===== src/rtl/game_sequencer.sv =====
// -----------------------------------------------------------------------------
// game_sequencer
//
// Turn scheduler for the tic-tac-toe design. Owns the 18-bit game board,
// alternates moves between the UART user front end (user plays O) and the
// computer move generator (FPGA plays X), validates every move, detects a win
// or a draw, strobes the result to the user front end, waits for the result
// print to finish, then clears the board and starts the next game.
//
// Board encoding: square 1 = bits[17:16] ... square 9 = bits[1:0].
// Square values: 00 empty, 01 O (user), 10 X (FPGA).
//
// Parameters
//   USER_FIRST       first game starts with the user (1) or the FPGA (0)
//   ALTERNATE_FIRST  when 1 the first mover toggles after every finished game
//   AI_TIMEOUT       clocks to wait for an AI move before the fallback move
//
// Ports
//   i_clk            global clock
//   i_rst_n          asynchronous active-low reset
//   o_board          current board (registered)
//   o_needinput      level: user move requested
//   i_user_busy      user front end busy printing or receiving
//   i_user_move      user square, valid with i_user_move_stb
//   i_user_move_stb  one-cycle user move strobe
//   o_ai_req         one-cycle request for an FPGA move on current o_board
//   i_ai_move        AI square, valid with i_ai_move_stb
//   i_ai_move_stb    one-cycle AI move strobe
//   o_result         1 = X (FPGA) wins, 2 = O (user) wins, 0 = none
//   o_isdraw         game drawn
//   o_result_stb     one-cycle strobe; o_result/o_isdraw valid
//   o_user_turn      1 while the user is on move
// -----------------------------------------------------------------------------
module game_sequencer #(
  parameter bit          USER_FIRST      = 1'b1,
  parameter bit          ALTERNATE_FIRST = 1'b1,
  parameter logic [23:0] AI_TIMEOUT      = 24'd1000000
) (
  input  logic        i_clk,
  input  logic        i_rst_n,
  output logic [17:0] o_board,
  output logic        o_needinput,
  input  logic        i_user_busy,
  input  logic [3:0]  i_user_move,
  input  logic        i_user_move_stb,
  output logic        o_ai_req,
  input  logic [3:0]  i_ai_move,
  input  logic        i_ai_move_stb,
  output logic [1:0]  o_result,
  output logic        o_isdraw,
  output logic        o_result_stb,
  output logic        o_user_turn
);

  typedef enum logic [3:0] {
    S_START,
    S_USER,
    S_USER_CHK,
    S_AI_REQ,
    S_AI_WAIT,
    S_EVAL,
    S_RES_HI,
    S_RES_LO,
    S_CLEAR
  } state_t;

  localparam logic [1:0] SQ_EMPTY = 2'b00;
  localparam logic [1:0] SQ_O     = 2'b01;
  localparam logic [1:0] SQ_X     = 2'b10;

  localparam logic [1:0] RES_NONE = 2'd0;
  localparam logic [1:0] RES_X    = 2'd1;
  localparam logic [1:0] RES_O    = 2'd2;

  // ---------------------------------------------------------------------------
  // Board helpers. Squares are numbered 1..9; anything else reads as "not a
  // square" so out-of-range moves can never alias onto a real square.
  // ---------------------------------------------------------------------------
  function automatic logic [1:0] sq_get(input logic [17:0] b, input logic [3:0] sq);
    logic [1:0] v;
    v = SQ_EMPTY;
    for (int i = 1; i <= 9; i++) begin
      if (sq == 4'(i)) v = b[2*(9-i) +: 2];
    end
    return v;
  endfunction

  function automatic logic [17:0] sq_set(input logic [17:0] b, input logic [3:0] sq,
                                         input logic [1:0] mark);
    logic [17:0] r;
    r = b;
    for (int i = 1; i <= 9; i++) begin
      if (sq == 4'(i)) r[2*(9-i) +: 2] = mark;
    end
    return r;
  endfunction

  function automatic logic sq_ok(input logic [17:0] b, input logic [3:0] sq);
    return (sq >= 4'd1) && (sq <= 4'd9) && (sq_get(b, sq) == SQ_EMPTY);
  endfunction

  // Lowest-numbered empty square; 0 when the board is full. Scanning from
  // square 9 down lets the last hit be the lowest index.
  function automatic logic [3:0] lowest_empty(input logic [17:0] b);
    logic [3:0] r;
    r = 4'd0;
    for (int i = 9; i >= 1; i--) begin
      if (b[2*(9-i) +: 2] == SQ_EMPTY) r = 4'(i);
    end
    return r;
  endfunction

  function automatic logic line3(input logic [17:0] b, input logic [3:0] a,
                                 input logic [3:0] c, input logic [3:0] d,
                                 input logic [1:0] mark);
    return (sq_get(b, a) == mark) && (sq_get(b, c) == mark) && (sq_get(b, d) == mark);
  endfunction

  function automatic logic has_win(input logic [17:0] b, input logic [1:0] mark);
    return line3(b, 4'd1, 4'd2, 4'd3, mark) ||   // rows
           line3(b, 4'd4, 4'd5, 4'd6, mark) ||
           line3(b, 4'd7, 4'd8, 4'd9, mark) ||
           line3(b, 4'd1, 4'd4, 4'd7, mark) ||   // columns
           line3(b, 4'd2, 4'd5, 4'd8, mark) ||
           line3(b, 4'd3, 4'd6, 4'd9, mark) ||
           line3(b, 4'd1, 4'd5, 4'd9, mark) ||   // diagonals
           line3(b, 4'd3, 4'd5, 4'd7, mark);
  endfunction

  // ---------------------------------------------------------------------------
  // State and registered outputs
  // ---------------------------------------------------------------------------
  state_t      state, state_nxt;
  logic [17:0] board_nxt;
  logic        needinput_nxt;
  logic        ai_req_nxt;
  logic [1:0]  result_nxt;
  logic        isdraw_nxt;
  logic        result_stb_nxt;
  logic        user_turn_nxt;
  logic        first_user, first_user_nxt;   // who opened the current game
  logic [3:0]  user_move_q, user_move_nxt;
  logic [23:0] ai_cnt, ai_cnt_nxt;

  logic        x_win;
  logic        o_win;
  logic        board_full;
  logic [3:0]  fallback_sq;

  assign x_win       = has_win(o_board, SQ_X);
  assign o_win       = has_win(o_board, SQ_O);
  assign fallback_sq = lowest_empty(o_board);
  assign board_full  = (fallback_sq == 4'd0);

  // NOTE: sequential state uses non-blocking assignments only, so every
  // register samples the values from before the edge regardless of order.
  always_ff @(posedge i_clk or negedge i_rst_n) begin
    if (!i_rst_n) begin
      state        <= S_START;
      o_board      <= '0;
      o_needinput  <= 1'b0;
      o_ai_req     <= 1'b0;
      o_result     <= RES_NONE;
      o_isdraw     <= 1'b0;
      o_result_stb <= 1'b0;
      o_user_turn  <= USER_FIRST;
      first_user   <= USER_FIRST;
      user_move_q  <= '0;
      ai_cnt       <= '0;
    end else begin
      state        <= state_nxt;
      o_board      <= board_nxt;
      o_needinput  <= needinput_nxt;
      o_ai_req     <= ai_req_nxt;
      o_result     <= result_nxt;
      o_isdraw     <= isdraw_nxt;
      o_result_stb <= result_stb_nxt;
      o_user_turn  <= user_turn_nxt;
      first_user   <= first_user_nxt;
      user_move_q  <= user_move_nxt;
      ai_cnt       <= ai_cnt_nxt;
    end
  end

  always_comb begin
    // NOTE: every signal driven here gets a default first; a path that left
    // one unassigned would infer a latch.
    state_nxt      = state;
    board_nxt      = o_board;
    result_nxt     = o_result;
    isdraw_nxt     = o_isdraw;
    result_stb_nxt = 1'b0;
    user_turn_nxt  = o_user_turn;
    first_user_nxt = first_user;
    user_move_nxt  = user_move_q;
    ai_cnt_nxt     = ai_cnt;

    unique case (state)
      // Hold off until the front end has finished printing instructions.
      S_START: begin
        if (!i_user_busy) state_nxt = o_user_turn ? S_USER : S_AI_REQ;
      end

      S_USER: begin
        if (i_user_move_stb) begin
          user_move_nxt = i_user_move;
          state_nxt     = S_USER_CHK;
        end
      end

      // An illegal move leaves the board alone; the front end is likely busy
      // printing a complaint, so re-prompt only once it goes idle.
      S_USER_CHK: begin
        if (sq_ok(o_board, user_move_q)) begin
          board_nxt = sq_set(o_board, user_move_q, SQ_O);
          state_nxt = S_EVAL;
        end else if (!i_user_busy) begin
          state_nxt = S_USER;
        end
      end

      S_AI_REQ: begin
        ai_cnt_nxt = '0;
        state_nxt  = S_AI_WAIT;
      end

      // A bad AI square and a silent AI both fall back to the lowest empty
      // square. The board can never be full here: a full board ends the game
      // in S_EVAL before the AI is asked.
      S_AI_WAIT: begin
        if (i_ai_move_stb) begin
          if (sq_ok(o_board, i_ai_move)) board_nxt = sq_set(o_board, i_ai_move, SQ_X);
          else                           board_nxt = sq_set(o_board, fallback_sq, SQ_X);
          state_nxt = S_EVAL;
        end else if (ai_cnt == AI_TIMEOUT - 24'd1) begin
          board_nxt = sq_set(o_board, fallback_sq, SQ_X);
          state_nxt = S_EVAL;
        end else begin
          ai_cnt_nxt = ai_cnt + 24'd1;
        end
      end

      // Wins are checked before fullness so a ninth-move win is never a draw.
      S_EVAL: begin
        if (x_win) begin
          result_nxt     = RES_X;
          result_stb_nxt = 1'b1;
          state_nxt      = S_RES_HI;
        end else if (o_win) begin
          result_nxt     = RES_O;
          result_stb_nxt = 1'b1;
          state_nxt      = S_RES_HI;
        end else if (board_full) begin
          isdraw_nxt     = 1'b1;
          result_stb_nxt = 1'b1;
          state_nxt      = S_RES_HI;
        end else begin
          user_turn_nxt = !o_user_turn;
          state_nxt     = o_user_turn ? S_AI_REQ : S_USER;
        end
      end

      // Result print handshake: busy rises, then falls.
      S_RES_HI: begin
        if (i_user_busy) state_nxt = S_RES_LO;
      end

      S_RES_LO: begin
        if (!i_user_busy) state_nxt = S_CLEAR;
      end

      S_CLEAR: begin
        board_nxt  = '0;
        result_nxt = RES_NONE;
        isdraw_nxt = 1'b0;
        if (ALTERNATE_FIRST) begin
          user_turn_nxt  = !first_user;
          first_user_nxt = !first_user;
        end else begin
          user_turn_nxt  = USER_FIRST;
          first_user_nxt = USER_FIRST;
        end
        state_nxt = S_START;
      end

      default: state_nxt = S_START;
    endcase

    // Level/pulse outputs follow the state being entered, so they are
    // registered yet line up exactly with residency in that state.
    needinput_nxt = (state_nxt == S_USER);
    ai_req_nxt    = (state_nxt == S_AI_REQ);
  end

endmodule


===== config.mk =====
export PLATFORM = ihp-sg13g2
export DESIGN_NAME = game_sequencer
export DESIGN_NICKNAME = d
export VERILOG_FILES = /design/src/rtl/game_sequencer.sv
export SDC_FILE = /design/constraint.sdc
export NUM_CORES = 1
export LEC_CHECK = 0
export BUFFER_PORTS_ARGS = -buffer_cell sg13g2_buf_4
export CORE_ASPECT_RATIO = 0.6
export CORE_UTILIZATION = 45
export CTS_CLUSTER_DIAMETER = 60
export DETAILED_ROUTE_END_ITERATION = 16
export GPL_TIMING_DRIVEN = 0
export SLEW_MARGIN = 20
export SYNTH_ARGS = -nofsm -noshare
export SYNTH_HDL_FRONTEND = slang
export SYNTH_SLANG_ARGS = --single-unit

===== constraint.sdc =====
create_clock -name i_clk -period 1.98 [get_ports i_clk]
set_input_delay 0.396 -clock i_clk [delete_from_list [all_inputs] [get_ports i_clk]]
set_output_delay 0.396 -clock i_clk [all_outputs]
set_load 0.01 [all_outputs]

Yosys cells after proc, flatten, opt, wreduce, memory -nomap -nowiden:

Index checks and enable logic that the tools add are counted.

* add/sub/neg operators: 1
* multipliers: 0
* divide/modulo/power cells: 0
* $lt $le $gt $ge: 4
* equal/unequal tests: 83
* shifts and indexed selects: 0
* muxes and demuxes: 94
* bitwise logic cells: 0
* reductions and logical operators: 82

Operators by type and width (number)
* 2-to-1 mux 2 bit: 52
* 2-to-1 mux 18 bit: 4
* 2-to-1 mux 4 bit: 17
* == test 4 x 3 -> 1 bit, second input constant: 16
* one-hot mux 18 bit (3 select lines): 1
* 2-to-1 mux 24 bit: 2
* one-hot mux 24 bit (2 select lines): 1
* AND reduction 5 bit: 9
* == test 4 x 2 -> 1 bit, second input constant: 9
* logical AND 1 bit: 36
* inequality test 4 bit, second input constant: 9
* inequality test 2 bit, second input constant: 16
* one-hot mux 4 bit (8 select lines): 1
* == test 4 bit, second input constant: 7
* adder 24 x 1 -> 24 bit, second input constant: 1
* == test 24 x 20 -> 1 bit, second input constant: 1
* logical NOT 2 bit: 11
* == test 4 x 1 -> 1 bit, second input constant: 5
* == test 2 x 1 -> 1 bit, second input constant: 9
* == test 2 bit, second input constant: 9
* logical OR 1 bit: 14
* 2-to-1 mux 1 bit: 10
* 2-to-1 mux 3 bit: 3
* greater-or-equal comparator 4 x 1 -> 1 bit, second input constant: 2
* other kinds (11): 19

* register bits: 58
* latch bits: 0
* bits in writable memories: 0
* bits in read-only memories: 0
* bits of input ports: 13
* output and inout bits: 25
* logic and storage cells: 283
* memories: 0

Depth between registers and ports, before layout:

Gate-level depths: netlist of run 1.

* depth in word-level cells: 17
* gate-level depth with buffers: 10

Least setup slack after synthesis of run 1:

Ideal clock, no wire load.

* path kind: input port to flip-flop
* from: input port i_ai_move[0]
* to: register o_board[8]
* library setup time: 119 ps
* arrival time: 1399 ps
* data required time: 1861 ps
* setup slack: 462 ps
* stages on the path: 8
* path buffers: 1
* cell sequence: inv_1 -> mux2_1 -> a221oi_1 -> and4_1 -> buf_2 -> a22oi_1 -> mux2_1 -> a21o_1

* longest elaborated chain between the ends: 17
* elaborated cells between the ends (all ways): 30
* those cells by class: order compare (2); eq/ne (10); mux (14); reduce/logical (4)

Ends and longest elaborated chain
* from (decl): line 47 `input logic [3:0] i_ai_move,`
* == test 4 x 1 -> 1 bit: line 83 `if (sq == 4'(i)) v = b[2*(9-i) +: 2];`
* 2-to-1 mux 2 bit (9 in a row): line 83
* 2-to-1 mux 2 bit: line 231 `if (i_ai_move_stb) begin`
* 2-to-1 mux 2 bit: line 198 `unique case (state)`
* logical NOT 2 bit: line 99 `return (sq >= 4'd1) && (sq <= 4'd9) && (sq_get(b, sq) == SQ_EMPTY);`
* logical AND 1 bit: line 99
* 2-to-1 mux 18 bit: line 232 `if (sq_ok(o_board, i_ai_move)) board_nxt = sq_set(o_board, i_ai_move, SQ_X);`
* 2-to-1 mux 18 bit: line 231
* one-hot mux 18 bit (3 select lines): line 198
* to (signal assigned): line 172 `o_board <= board_nxt;`
* to (decl): line 41 `output logic [17:0] o_board,`

Several ways; a longest one is shown, not always the timed one. The select of a mux whose other input is x is not followed.
A chain may end at the register's enable or synchronous reset.

Worst setup path in the final report of run 1:

* from: register user_move_q[1]
* to: register o_board[3]

* longest elaborated chain between the ends: 15
* elaborated cells between the ends (all ways): 27
* those cells by class: order compare (2); eq/ne (11); mux (10); reduce/logical (4)

Ends and longest elaborated chain
* from (decl): line 142 `logic [3:0] user_move_q, user_move_nxt;`
* from (signal assigned): line 180 `user_move_q <= user_move_nxt;`
* == test 4 x 1 -> 1 bit: line 83
* 2-to-1 mux 2 bit (9 in a row): line 83
* 2-to-1 mux 2 bit: line 198
* logical NOT 2 bit: line 99
* logical AND 1 bit: line 99
* inequality test 2 bit (no source line)
* AND reduction 5 bit (no source line) (*)

Mark *: on every way between the ends. The rest lies on a longest branch, timed or not. The select of a mux whose other input is x is not followed.

==> metrics.csv, run 1 <==
metric,value,unit
clk_skew,0.00885,ns
cell with the most instances after synthesis,dfrbpq_1,
ant diodes,0,
failing checks,fanout limit,
worst rel slew slack,82.3,%
Nets,554,
Flop pwr share,37.9,%
crit-path cells,"buf_4, buf_1, nor2b_2, and2_1, a221oi_1, and4_1, buf_2, nand3b_1, buf_8, buf_2, nand3_1, a22oi_1",
Hold Fails Final Rpt,0,
vias in the first global route,3657,
clock-pin slew on the worst setup and hold paths,0.03,ns
WL final,14.7,mm
pins over their fanout limit,1,
drc violations,0,
synthesized flop and latch total,58,
RSZ-0062 raised after global routing,no,
internal power,0.00427,W
Max-Cap Viols,0,
Max Freq,558,MHz
clk buf depth,2,
TritonCTS sink count,58,
FP Rows,24,
routability cong.,0.497,
slew of the pin with the lowest slew margin,0.443,ns
Initial DRC Count,157,
Hold Path Stages,2,
cell with the largest stage delay on the worst path,a221oi_1,
DR WL Metal4,258,um
Total Power,0.00604,W
Hold Crit Class,input port to flop,
Die Y,131,um
CP dominant cell by count,buf_2,
fraction of layout cells with a size suffix above 1,16.3,%
H-tree Lvls,4,
CTS Buf Count,17,
Synthesis Warnings,1,
Crit Path Class,flop to flop,
minimum clock period,1.79,ns
Critical Path End Type,flop,
fin. max-slew vios,0,
Comb pwr share,34.5,%
core outline area,0.0145,mm^2
vias,3491,
"top cells by count, synth","dfrbpq_1 (58), nor2_1 (54), nand2_1 (48)",
period utilisation layout,90.5,%
TritonCTS clock tree,done,
GR Overflow Total,0,
Yosys top cell by area,dfrbpq_1,
critical path required time,2.13,ns
largest net degree at the start of global routing,17,
CP max stage delay,0.20,ns
antenna violations before repair,0,
Avg WL per Cell,27.0,um
n_taps,0,
Area contributors post-synth,"dfrbpq_1 (41%), nor2_1 (5.7%), nand2_1 (5.1%)",
first-pass GRT wire length,23.3,mm
Top Ports,38,
Main synth FF type,dfrbpq_1,
Yosys top cell area share,41.2,%
synthesized instance count,465,
Worst VDD drop,11600,uV
P_leak,437,nW
Die ar.,0.0255,mm^2
final setup TNS,0,ns
PwrDens,723,mW/mm^2
Port Buffers,36,
WL Metal2,6.22,mm
Syn Area/Cell,14.8,um^2
"Cell Area, Synth",0.00689,mm^2
DRT antenna net count,0,
Reg2Reg Depth,12,
clock power share,27.5,%
CTS hold repair buffers,0,
hpwl dp,11.5,mm
"Area growth, synth to finish",21.2,%
synth unique cells,37,
register area share after synthesis,41.2,%
clock latency at the later pin of the worst-skew pair,0.29,ns
Critical Path Source Type,flop,
routed length on Metal3,8.21,mm
critical path peak fanout,8,
# setup viols final,0,
Post-CTS Resized,0,
Arrival @ worst endpoint,1.94,ns
synthesized net count,478,
NetSw,0.00177,W
Sw Share,29.3,%
All-Layer GR Usage,7.91,%
status,"complete, but fails checks",
Root Driver,buf_8,
drt first pass iters,4,
initial core utilization,47.7,%
via density per instance,6.41,
Die Width,195,um
postcts setup bufs,0,
## final cells by class
class,count,area [um^2]
repair buffers,57,679
flip-flops and latches,58,2840
inverters,29,158
fillers,788,6110
multi-input cells,348,3520
plain buffers,30,368
clock buffers,17,749
clock inverters,6,32.7
## kinds of logic after synthesis
family	after synthesis	share of synthesized area, %
AOI/OAI and AO/OA	74	12.0
xor gates and xnor gates	23	4.85
buffers and inverters	59	7.64
DFF	58	41.2
muxes	13	3.42
and+or+nand+nor	238	30.9
## per-stage QoR
| step | cell area (um^2) | std cells | setup slack, ns | hold WS (ns) | utilization (%) |
|---|---|---|---|---|---|
| after CTS | 8350 | 545 | 0.0384 | 0.241 | 57.7 |
| after floorplan | 6890 | 465 | 0.462 | 0.254 | - |
| after detailed placement | 7570 | 522 | 0.0586 | 0.275 | 52.3 |
| after global routing | 8350 | 545 | 0.0402 | 0.243 | 57.8 |
| final | 8350 | 545 | 0.188 | 0.263 | 57.8 |
| after global placement | 7410 | 501 | 0.0780 | 0.264 | 51.3 |
## layer usage
layer / global-route usage (%) / part of all wire (%)
Metal4: 0 / 1.8
Metal5: 0 / 0
Metal3: 15.9 / 56
Metal2: 15.5 / 42
## sequential cells by signal, summed over array words and instances, names as in the netlist
| register | flops |
|---|---|
| o_result | 2 |
| o_needinput | 1 |
| o_board | 18 |
| first_user | 1 |
| o_user_turn | 1 |
| ai_cnt | 24 |
| o_isdraw | 1 |
| state | 4 |
| o_result_stb | 1 |
| o_ai_req | 1 |
| user_move_q | 4 |
## worst paths after layout
path | startpoint | to | slack, ns
hold / removal | i_user_busy | state[3] | 0.26
setup reg to reg | user_move_q[1] | o_board[3] | 0.19
max in group asynchronous | i_rst_n | ai_cnt[18] | 0.90
setup / recovery | user_move_q[1] | o_board[3] | 0.19
min in group asynchronous | i_rst_n | state[1] | 0.50
hold reg to reg | first_user | first_user | 0.28
## power by group through the flow
stage	Clock, W	Combinational [W]	Sequential, W
2_1_floorplan	0	0.00132	0.00228
3_3_place_gp	0	0.00199	0.00230
3_5_place_dp	0	0.00205	0.00230
4_1_cts	0.00169	0.00207	0.00229
5_1_grt	0.00174	0.00229	0.00233
6_report	0.00166	0.00209	0.00229
## worst max-delay path, delay by kind of cell (launching register included)
family	cells	cell delay, ns
AO/OA/AOI/OAI	2	0.31
AND/OR/NAND/NOR	5	0.61
buffers and inverters	5	0.59
flip-flops	1	0.17
## layout by cell type, fill, tap and decap left out, types with 16 or more instances in the layout
cell type | netlist | layout
buf_1 | 8 | 27
dfrbpq_1 | 58 | 58
nand3_1 | 27 | 27
buf_16 | 0 | 16
nor2_1 | 54 | 54
a22oi_1 | 24 | 24
inv_1 | 29 | 35
buf_4 | 7 | 43
nand2_1 | 48 | 48
nor2b_1 | 23 | 23
No activity file was read; power rests on OpenSTA's default activity.
==> run 2, diff against run 1 <==
Settings changed: CTS_BUF_LIST from default to sg13g2_buf_16.
==> run 2 against run 1 <==
The flow still finishes with violations (fanout limit). Sequential power hardly changed. Clock skew rose by 0.00064 ns. Sequential share of layout area decreased by 0.088 points. Clock power is essentially flat. Critical path depth unchanged. Setup slack better by 0.0089 ns. Fmax grew 0.50%. Critical endpoint unchanged. Highest routed layer is now Metal5.
==> metrics.csv, run 2 (synthesis results as in run 1) <==
metric,value,unit,change
Hold Fails Final Rpt,0,,unchanged
Final Util,57.9,%,+0.15 points
Root Driver,buf_16,,
Die ar.,0.0255,mm^2,unchanged
core outline area,0.0145,mm^2,unchanged
fraction of layout cells with a size suffix above 1,16.3,%,unchanged
max reg flops,24,,unchanged
"commonest non-fill, non-tap cell in the layout",dfrbpq_1,,
drc violations,0,,unchanged
failing checks,fanout limit,,
ant diodes,0,,unchanged
drt first pass iters,4,,unchanged
Die Y,131,um,unchanged
"Area growth, synth to finish",21.5,%,
Crit Path Class,flop to flop,,
Biggest register,ai_cnt,,
clk_skew,0.00949,ns,+0.000635 ns
cell with the largest stage delay on the worst path,a221oi_1,,
period utilisation layout,90.1,%,-0.45 points
Hold Path Stages,1,,-1
fin. max-slew vios,0,,unchanged
vias in the first global route,3656,,-0.027%
NetSw,0.00177,W,+0.13%
Post-CTS Resized,0,,unchanged
Comb pwr share,34.4,%,about the same
minimum clock period,1.78,ns,-0.00890 ns
TritonCTS sink count,58,,unchanged
Reg2Reg Depth,12,,unchanged
Sw Share,29.1,%,-0.12 points
crit-path cells,"buf_4, buf_1, nor2b_2, and2_1, a221oi_1, and4_1, buf_2, nand3b_1, buf_8, buf_2, nand3_1, a22oi_1",,
Top Ports,38,,unchanged
slew of the pin with the lowest slew margin,0.434,ns,-0.00933 ns
CP dominant cell by count,buf_2,,
RSZ-0062 raised after global routing,no,,
Initial DRC Count,134,,-15%
TritonCTS clock tree,done,,
Nets,554,,unchanged
CTS Buf Count,17,,unchanged
worst rel slew slack,82.7,%,+0.37 points
CTS hold repair buffers,0,,unchanged
# setup viols final,0,,unchanged
internal power,0.00430,W,+0.73%
GR Overflow Total,0,,unchanged
largest net degree at the start of global routing,17,,unchanged
postcts setup bufs,0,,unchanged
CP max stage delay,0.20,ns,about the same
via density per instance,6.43,,+0.37%
FP Rows,24,,unchanged
All-Layer GR Usage,7.92,%,+0.011 points
Critical Path Source Type,flop,,
status,"complete, but fails checks",,
H-tree Lvls,4,,unchanged
most frequent cells in the layout,"dfrbpq_1 (58), nor2_1 (54), nand2_1 (48)",,
critical path peak fanout,8,,unchanged
clock-pin slew on the worst setup and hold paths,0.02,ns,about the same
Arrival @ worst endpoint,1.85,ns,-0.09 ns
Worst VDD drop,14200,uV,+22%
vias,3504,,+0.37%
first-pass GRT wire length,23.3,mm,about the same
Port Buffers,36,,unchanged
WL final,14.7,mm,+0.19%
PwrDens,726,mW/mm^2,+0.29%
critical path required time,2.05,ns,-0.08 ns
Max-Cap Viols,0,,unchanged
final setup TNS,0,ns,unchanged
Hold Crit Class,flop to flop,,
pins over their fanout limit,1,,unchanged
initial core utilization,47.7,%,unchanged
Largest regs,"ai_cnt x24, o_board x18",,
Max Freq,561,MHz,+0.50%
clock latency at the later pin of the worst-skew pair,0.21,ns,-0.08 ns
hpwl dp,11.5,mm,unchanged
DRT antenna net count,0,,unchanged
Avg WL per Cell,27.0,um,+0.19%
routability cong.,0.497,,unchanged
clk buf depth,2,,unchanged
Die Width,195,um,unchanged
antenna violations before repair,0,,unchanged
n_taps,0,,unchanged
Flop pwr share,37.7,%,-0.2 points
clock power share,27.9,%,+0.4 points
Critical Path End Type,flop,,
Total Power,0.00608,W,+0.56%
P_leak,437,nW,-0.11%
## run 2: cell count changes in the layout (fill, tap and decap cells not counted)
| cell | before | now |
|---|---|---|
| buf_8 | 6 | 5 |
| buf_16 | 16 | 17 |
## run 2: cell type report
cell class	instances	area, um^2
clock inverter	6	32.7
sequential	58	2840
buffer	30	368
inverter	29	158
timing repair buffer	57	679
clock buffer	17	771
fill	785	6080
multi-input combinational	348	3520
## run 2: per-layer routing
layer | vias up | track usage [%] | wire length, um
Metal1 | 1797 | - | -
Metal2 | 1644 | 15.5 | 6320
Metal3 | 56 | 15.9 | 8130
Metal4 | 7 | 0 | 190
Metal5 | - | 0 | 83
## run 2: power by group through the flow
stage / Clock (W) / Combinational (W) / Sequential [W]
2_1_floorplan: 0 / 0.00132 / 0.00228
3_3_place_gp: 0 / 0.00199 / 0.00230
3_5_place_dp: 0 / 0.00205 / 0.00230
4_1_cts: 0.00171 / 0.00207 / 0.00229
5_1_grt: 0.00176 / 0.00229 / 0.00233
6_report: 0.00169 / 0.00209 / 0.00229
## run 2: final timing paths
path	startpoint	to	slack (ns)
min in group asynchronous	i_rst_n	state[1]	0.57
hold reg to reg	first_user	first_user	0.28
hold / removal	first_user	first_user	0.28
max in group asynchronous	i_rst_n	ai_cnt[18]	0.84
setup reg to reg	user_move_q[1]	o_board[3]	0.20
setup / recovery	user_move_q[1]	o_board[3]	0.20
## run 2: per-stage QoR
step	area, um^2	instances	worst slack, ns	hold slack [ns]
after floorplan	6890	465	0.462	0.254
after global placement	7410	501	0.0780	0.264
after detailed placement	7570	522	0.0586	0.275
after CTS	8370	545	0.0399	0.281
after global routing	8370	545	0.0419	0.289
final	8370	545	0.197	0.281
## run 2: critical path, delay by kind of cell, from the launching register on
| family | cells | cell delay (ns) |
|---|---|---|
| AO/OA/AOI/OAI | 2 | 0.31 |
| buffers and inverters | 5 | 0.58 |
| flip-flops | 1 | 0.17 |
| AND/OR/NAND/NOR | 5 | 0.61 |
==> run 3, diff against run 2 <==
Settings changed: PLACE_DENSITY from default to 0.7.
==> run 3 against run 2 <==
The flow still finishes with violations (fanout limit). Fmax shrank 1.3%. Sequential share of layout area shrank 0.059 points. Sequential power is essentially flat. First-iteration DRC count grew 20%. Non-clock buffer count grew 2. Die area is the same. Sequential cell count is the same. Critical endpoint is now o_board[17]. Critical path type unchanged.
==> metrics.csv, run 3 (synthesis results as in run 1) <==
metric,value,unit,change
pins over their fanout limit,1,,unchanged
TritonCTS clock tree,done,,
critical path peak fanout,8,,unchanged
Crit Path Class,flop to flop,,
Nets,556,,+0.36%
# placed instances,523,,+0.19%
drt first pass iters,4,,unchanged
design area,0.00839,mm^2,+0.17%
CTS Buf Count,17,,unchanged
Critical Path Sink,o_board[17],,
max reg flops,24,,unchanged
# setup viols final,0,,unchanged
clk_skew,0.0111,ns,+0.00165 ns
clk buf depth,2,,unchanged
antenna violations before repair,0,,unchanged
CTS hold repair buffers,0,,unchanged
hpwl dp,11.5,mm,about the same
"Cell Count, Final, Fillers Out",547,,+0.37%
minimum clock period,1.81,ns,+0.0227 ns
failing checks,fanout limit,,
vias in the first global route,3626,,-0.82%
final setup TNS,0,ns,unchanged
FP Rows,24,,unchanged
PwrDens,724,mW/mm^2,-0.22%
most frequent cells in the layout,"dfrbpq_1 (58), nor2_1 (54), nand2_1 (48)",,
drc violations,0,,unchanged
Largest regs,"ai_cnt x24, o_board x18",,
All-Layer GR Usage,8.05,%,+0.13 points
initial core utilization,47.7,%,unchanged
Initial DRC Count,161,,+20%
CP startpoint,o_board[12],,
H-tree Lvls,4,,unchanged
Die Width,195,um,unchanged
WL final,14.6,mm,-0.73%
RSZ-0062 raised after global routing,no,,
clock latency at the later pin of the worst-skew pair,0.22,ns,about the same
largest net degree at the start of global routing,17,,unchanged
slew of the pin with the lowest slew margin,0.400,ns,-0.0332 ns
core outline area,0.0145,mm^2,unchanged
critical path required time,2.05,ns,about the same
period utilisation layout,91.2,%,+1.1 points
R2R Path End,o_board[17],,
"Area growth, synth to finish",21.7,%,
n_taps,0,,unchanged
Hold Crit Class,flop to flop,,
Die ar.,0.0255,mm^2,unchanged
WHS,0.284,ns,+0.00378 ns
worst rel slew slack,84.0,%,+1.3 points
Critical Path Source Type,flop,,
GR Overflow Total,0,,unchanged
clock-pin slew on the worst setup and hold paths,0.02,ns,about the same
Avg WL per Cell,26.7,um,-1.1%
Biggest register,ai_cnt,,
Hold Fails Final Rpt,0,,unchanged
fin. max-slew vios,0,,unchanged
DP Area,0.00757,mm^2,about the same
routability cong.,0.516,,+3.8%
Critical Path End Type,flop,,
Port Buffers,36,,unchanged
Arrival @ worst endpoint,1.88,ns,+0.03 ns
Die Y,131,um,unchanged
Root Driver,buf_16,,
status,"complete, but fails checks",,
TritonCTS sink count,58,,unchanged
Worst R2R Setup Slack,0.17,ns,-0.02 ns
Top Ports,38,,unchanged
Worst VDD drop,19300,uV,+36%
vias,3477,,-0.77%
DRT antenna net count,0,,unchanged
via density per instance,6.36,,-1.1%
Reg2Reg Depth,11,,-1
first-pass GRT wire length,23.3,mm,about the same
P_leak,436,nW,-0.22%
reg2reg start,o_board[12],,
ant diodes,0,,unchanged
Max Freq,554,MHz,-1.3%
Total Power,0.00607,W,about the same
"commonest non-fill, non-tap cell in the layout",dfrbpq_1,,
Max-Cap Viols,0,,unchanged
fraction of layout cells with a size suffix above 1,16.3,%,-0.060 points
==> run 3: cell types whose count changed in the layout (fill, tap and decap cells not counted) <==
| cell | delta |
|---|---|
| buf_1 | +2 |
==> run 3: what timing repair did <==
action / in CTS / in global routing
setup buffers: 0 / 1
gates resized for setup: 0 / 2
endpoints found under the setup margin: 0 / 12
==> run 3: per-stage QoR <==
step	util (%)	setup slack, ns
floorplan	-	0.462
global placement	51.3	0.0825
detailed placement	52.4	0.0846
CTS	57.9	0.0710
global route	58.0	0.0383
finish	58.0	0.174
==> run 3: critical path, stage by stage (launching register included) <==
cell and delay [ns]:
dfrbpq_1 0.23, or2_1 0.13, buf_2 0.10, mux2_1 0.12, a221oi_1 0.21, and4_1 0.20, buf_2 0.09, nand3b_1 0.12
buf_8 0.11, buf_2 0.13, nand3_1 0.10, a22oi_1 0.12
==> run 3: power breakdown <==
group,total [W],switching [W],internal [W]
Sequential,0.00229,0.000221,0.00207
Combinational,0.00207,0.00108,0.000993
Clock,0.00171,0.000462,0.00124
==> run 3: routing by layer <==
layer | vias to the layer above | track usage (%) | wire length (um)
Metal2 | 1617 | 16.9 | 6370
Metal1 | 1798 | - | -
Metal4 | 0 | 0 | 324
Metal3 | 62 | 15.4 | 7920
Metal5 | - | 0 | 0
==> run 3: area by class of cell <==
class	instances	area, um^2
Fill cell	797	6070
Multi-Input combinational cell	348	3520
Sequential cell	58	2840
Clock buffer	17	771
Timing Repair Buffer	59	693
Buffer	30	368
Inverter	29	158
Clock inverter	6	32.7
==> run 3: how the worst min path moves through the flow <==
stage	startpoint	end	slack (ns)	cells after the start
floorplan	first_user	first_user	0.25	1
global placement	first_user	first_user	0.27	1
detailed placement	first_user	first_user	0.28	1
CTS	first_user	first_user	0.29	1
global route	first_user	first_user	0.31	1
finish	first_user	first_user	0.28	1
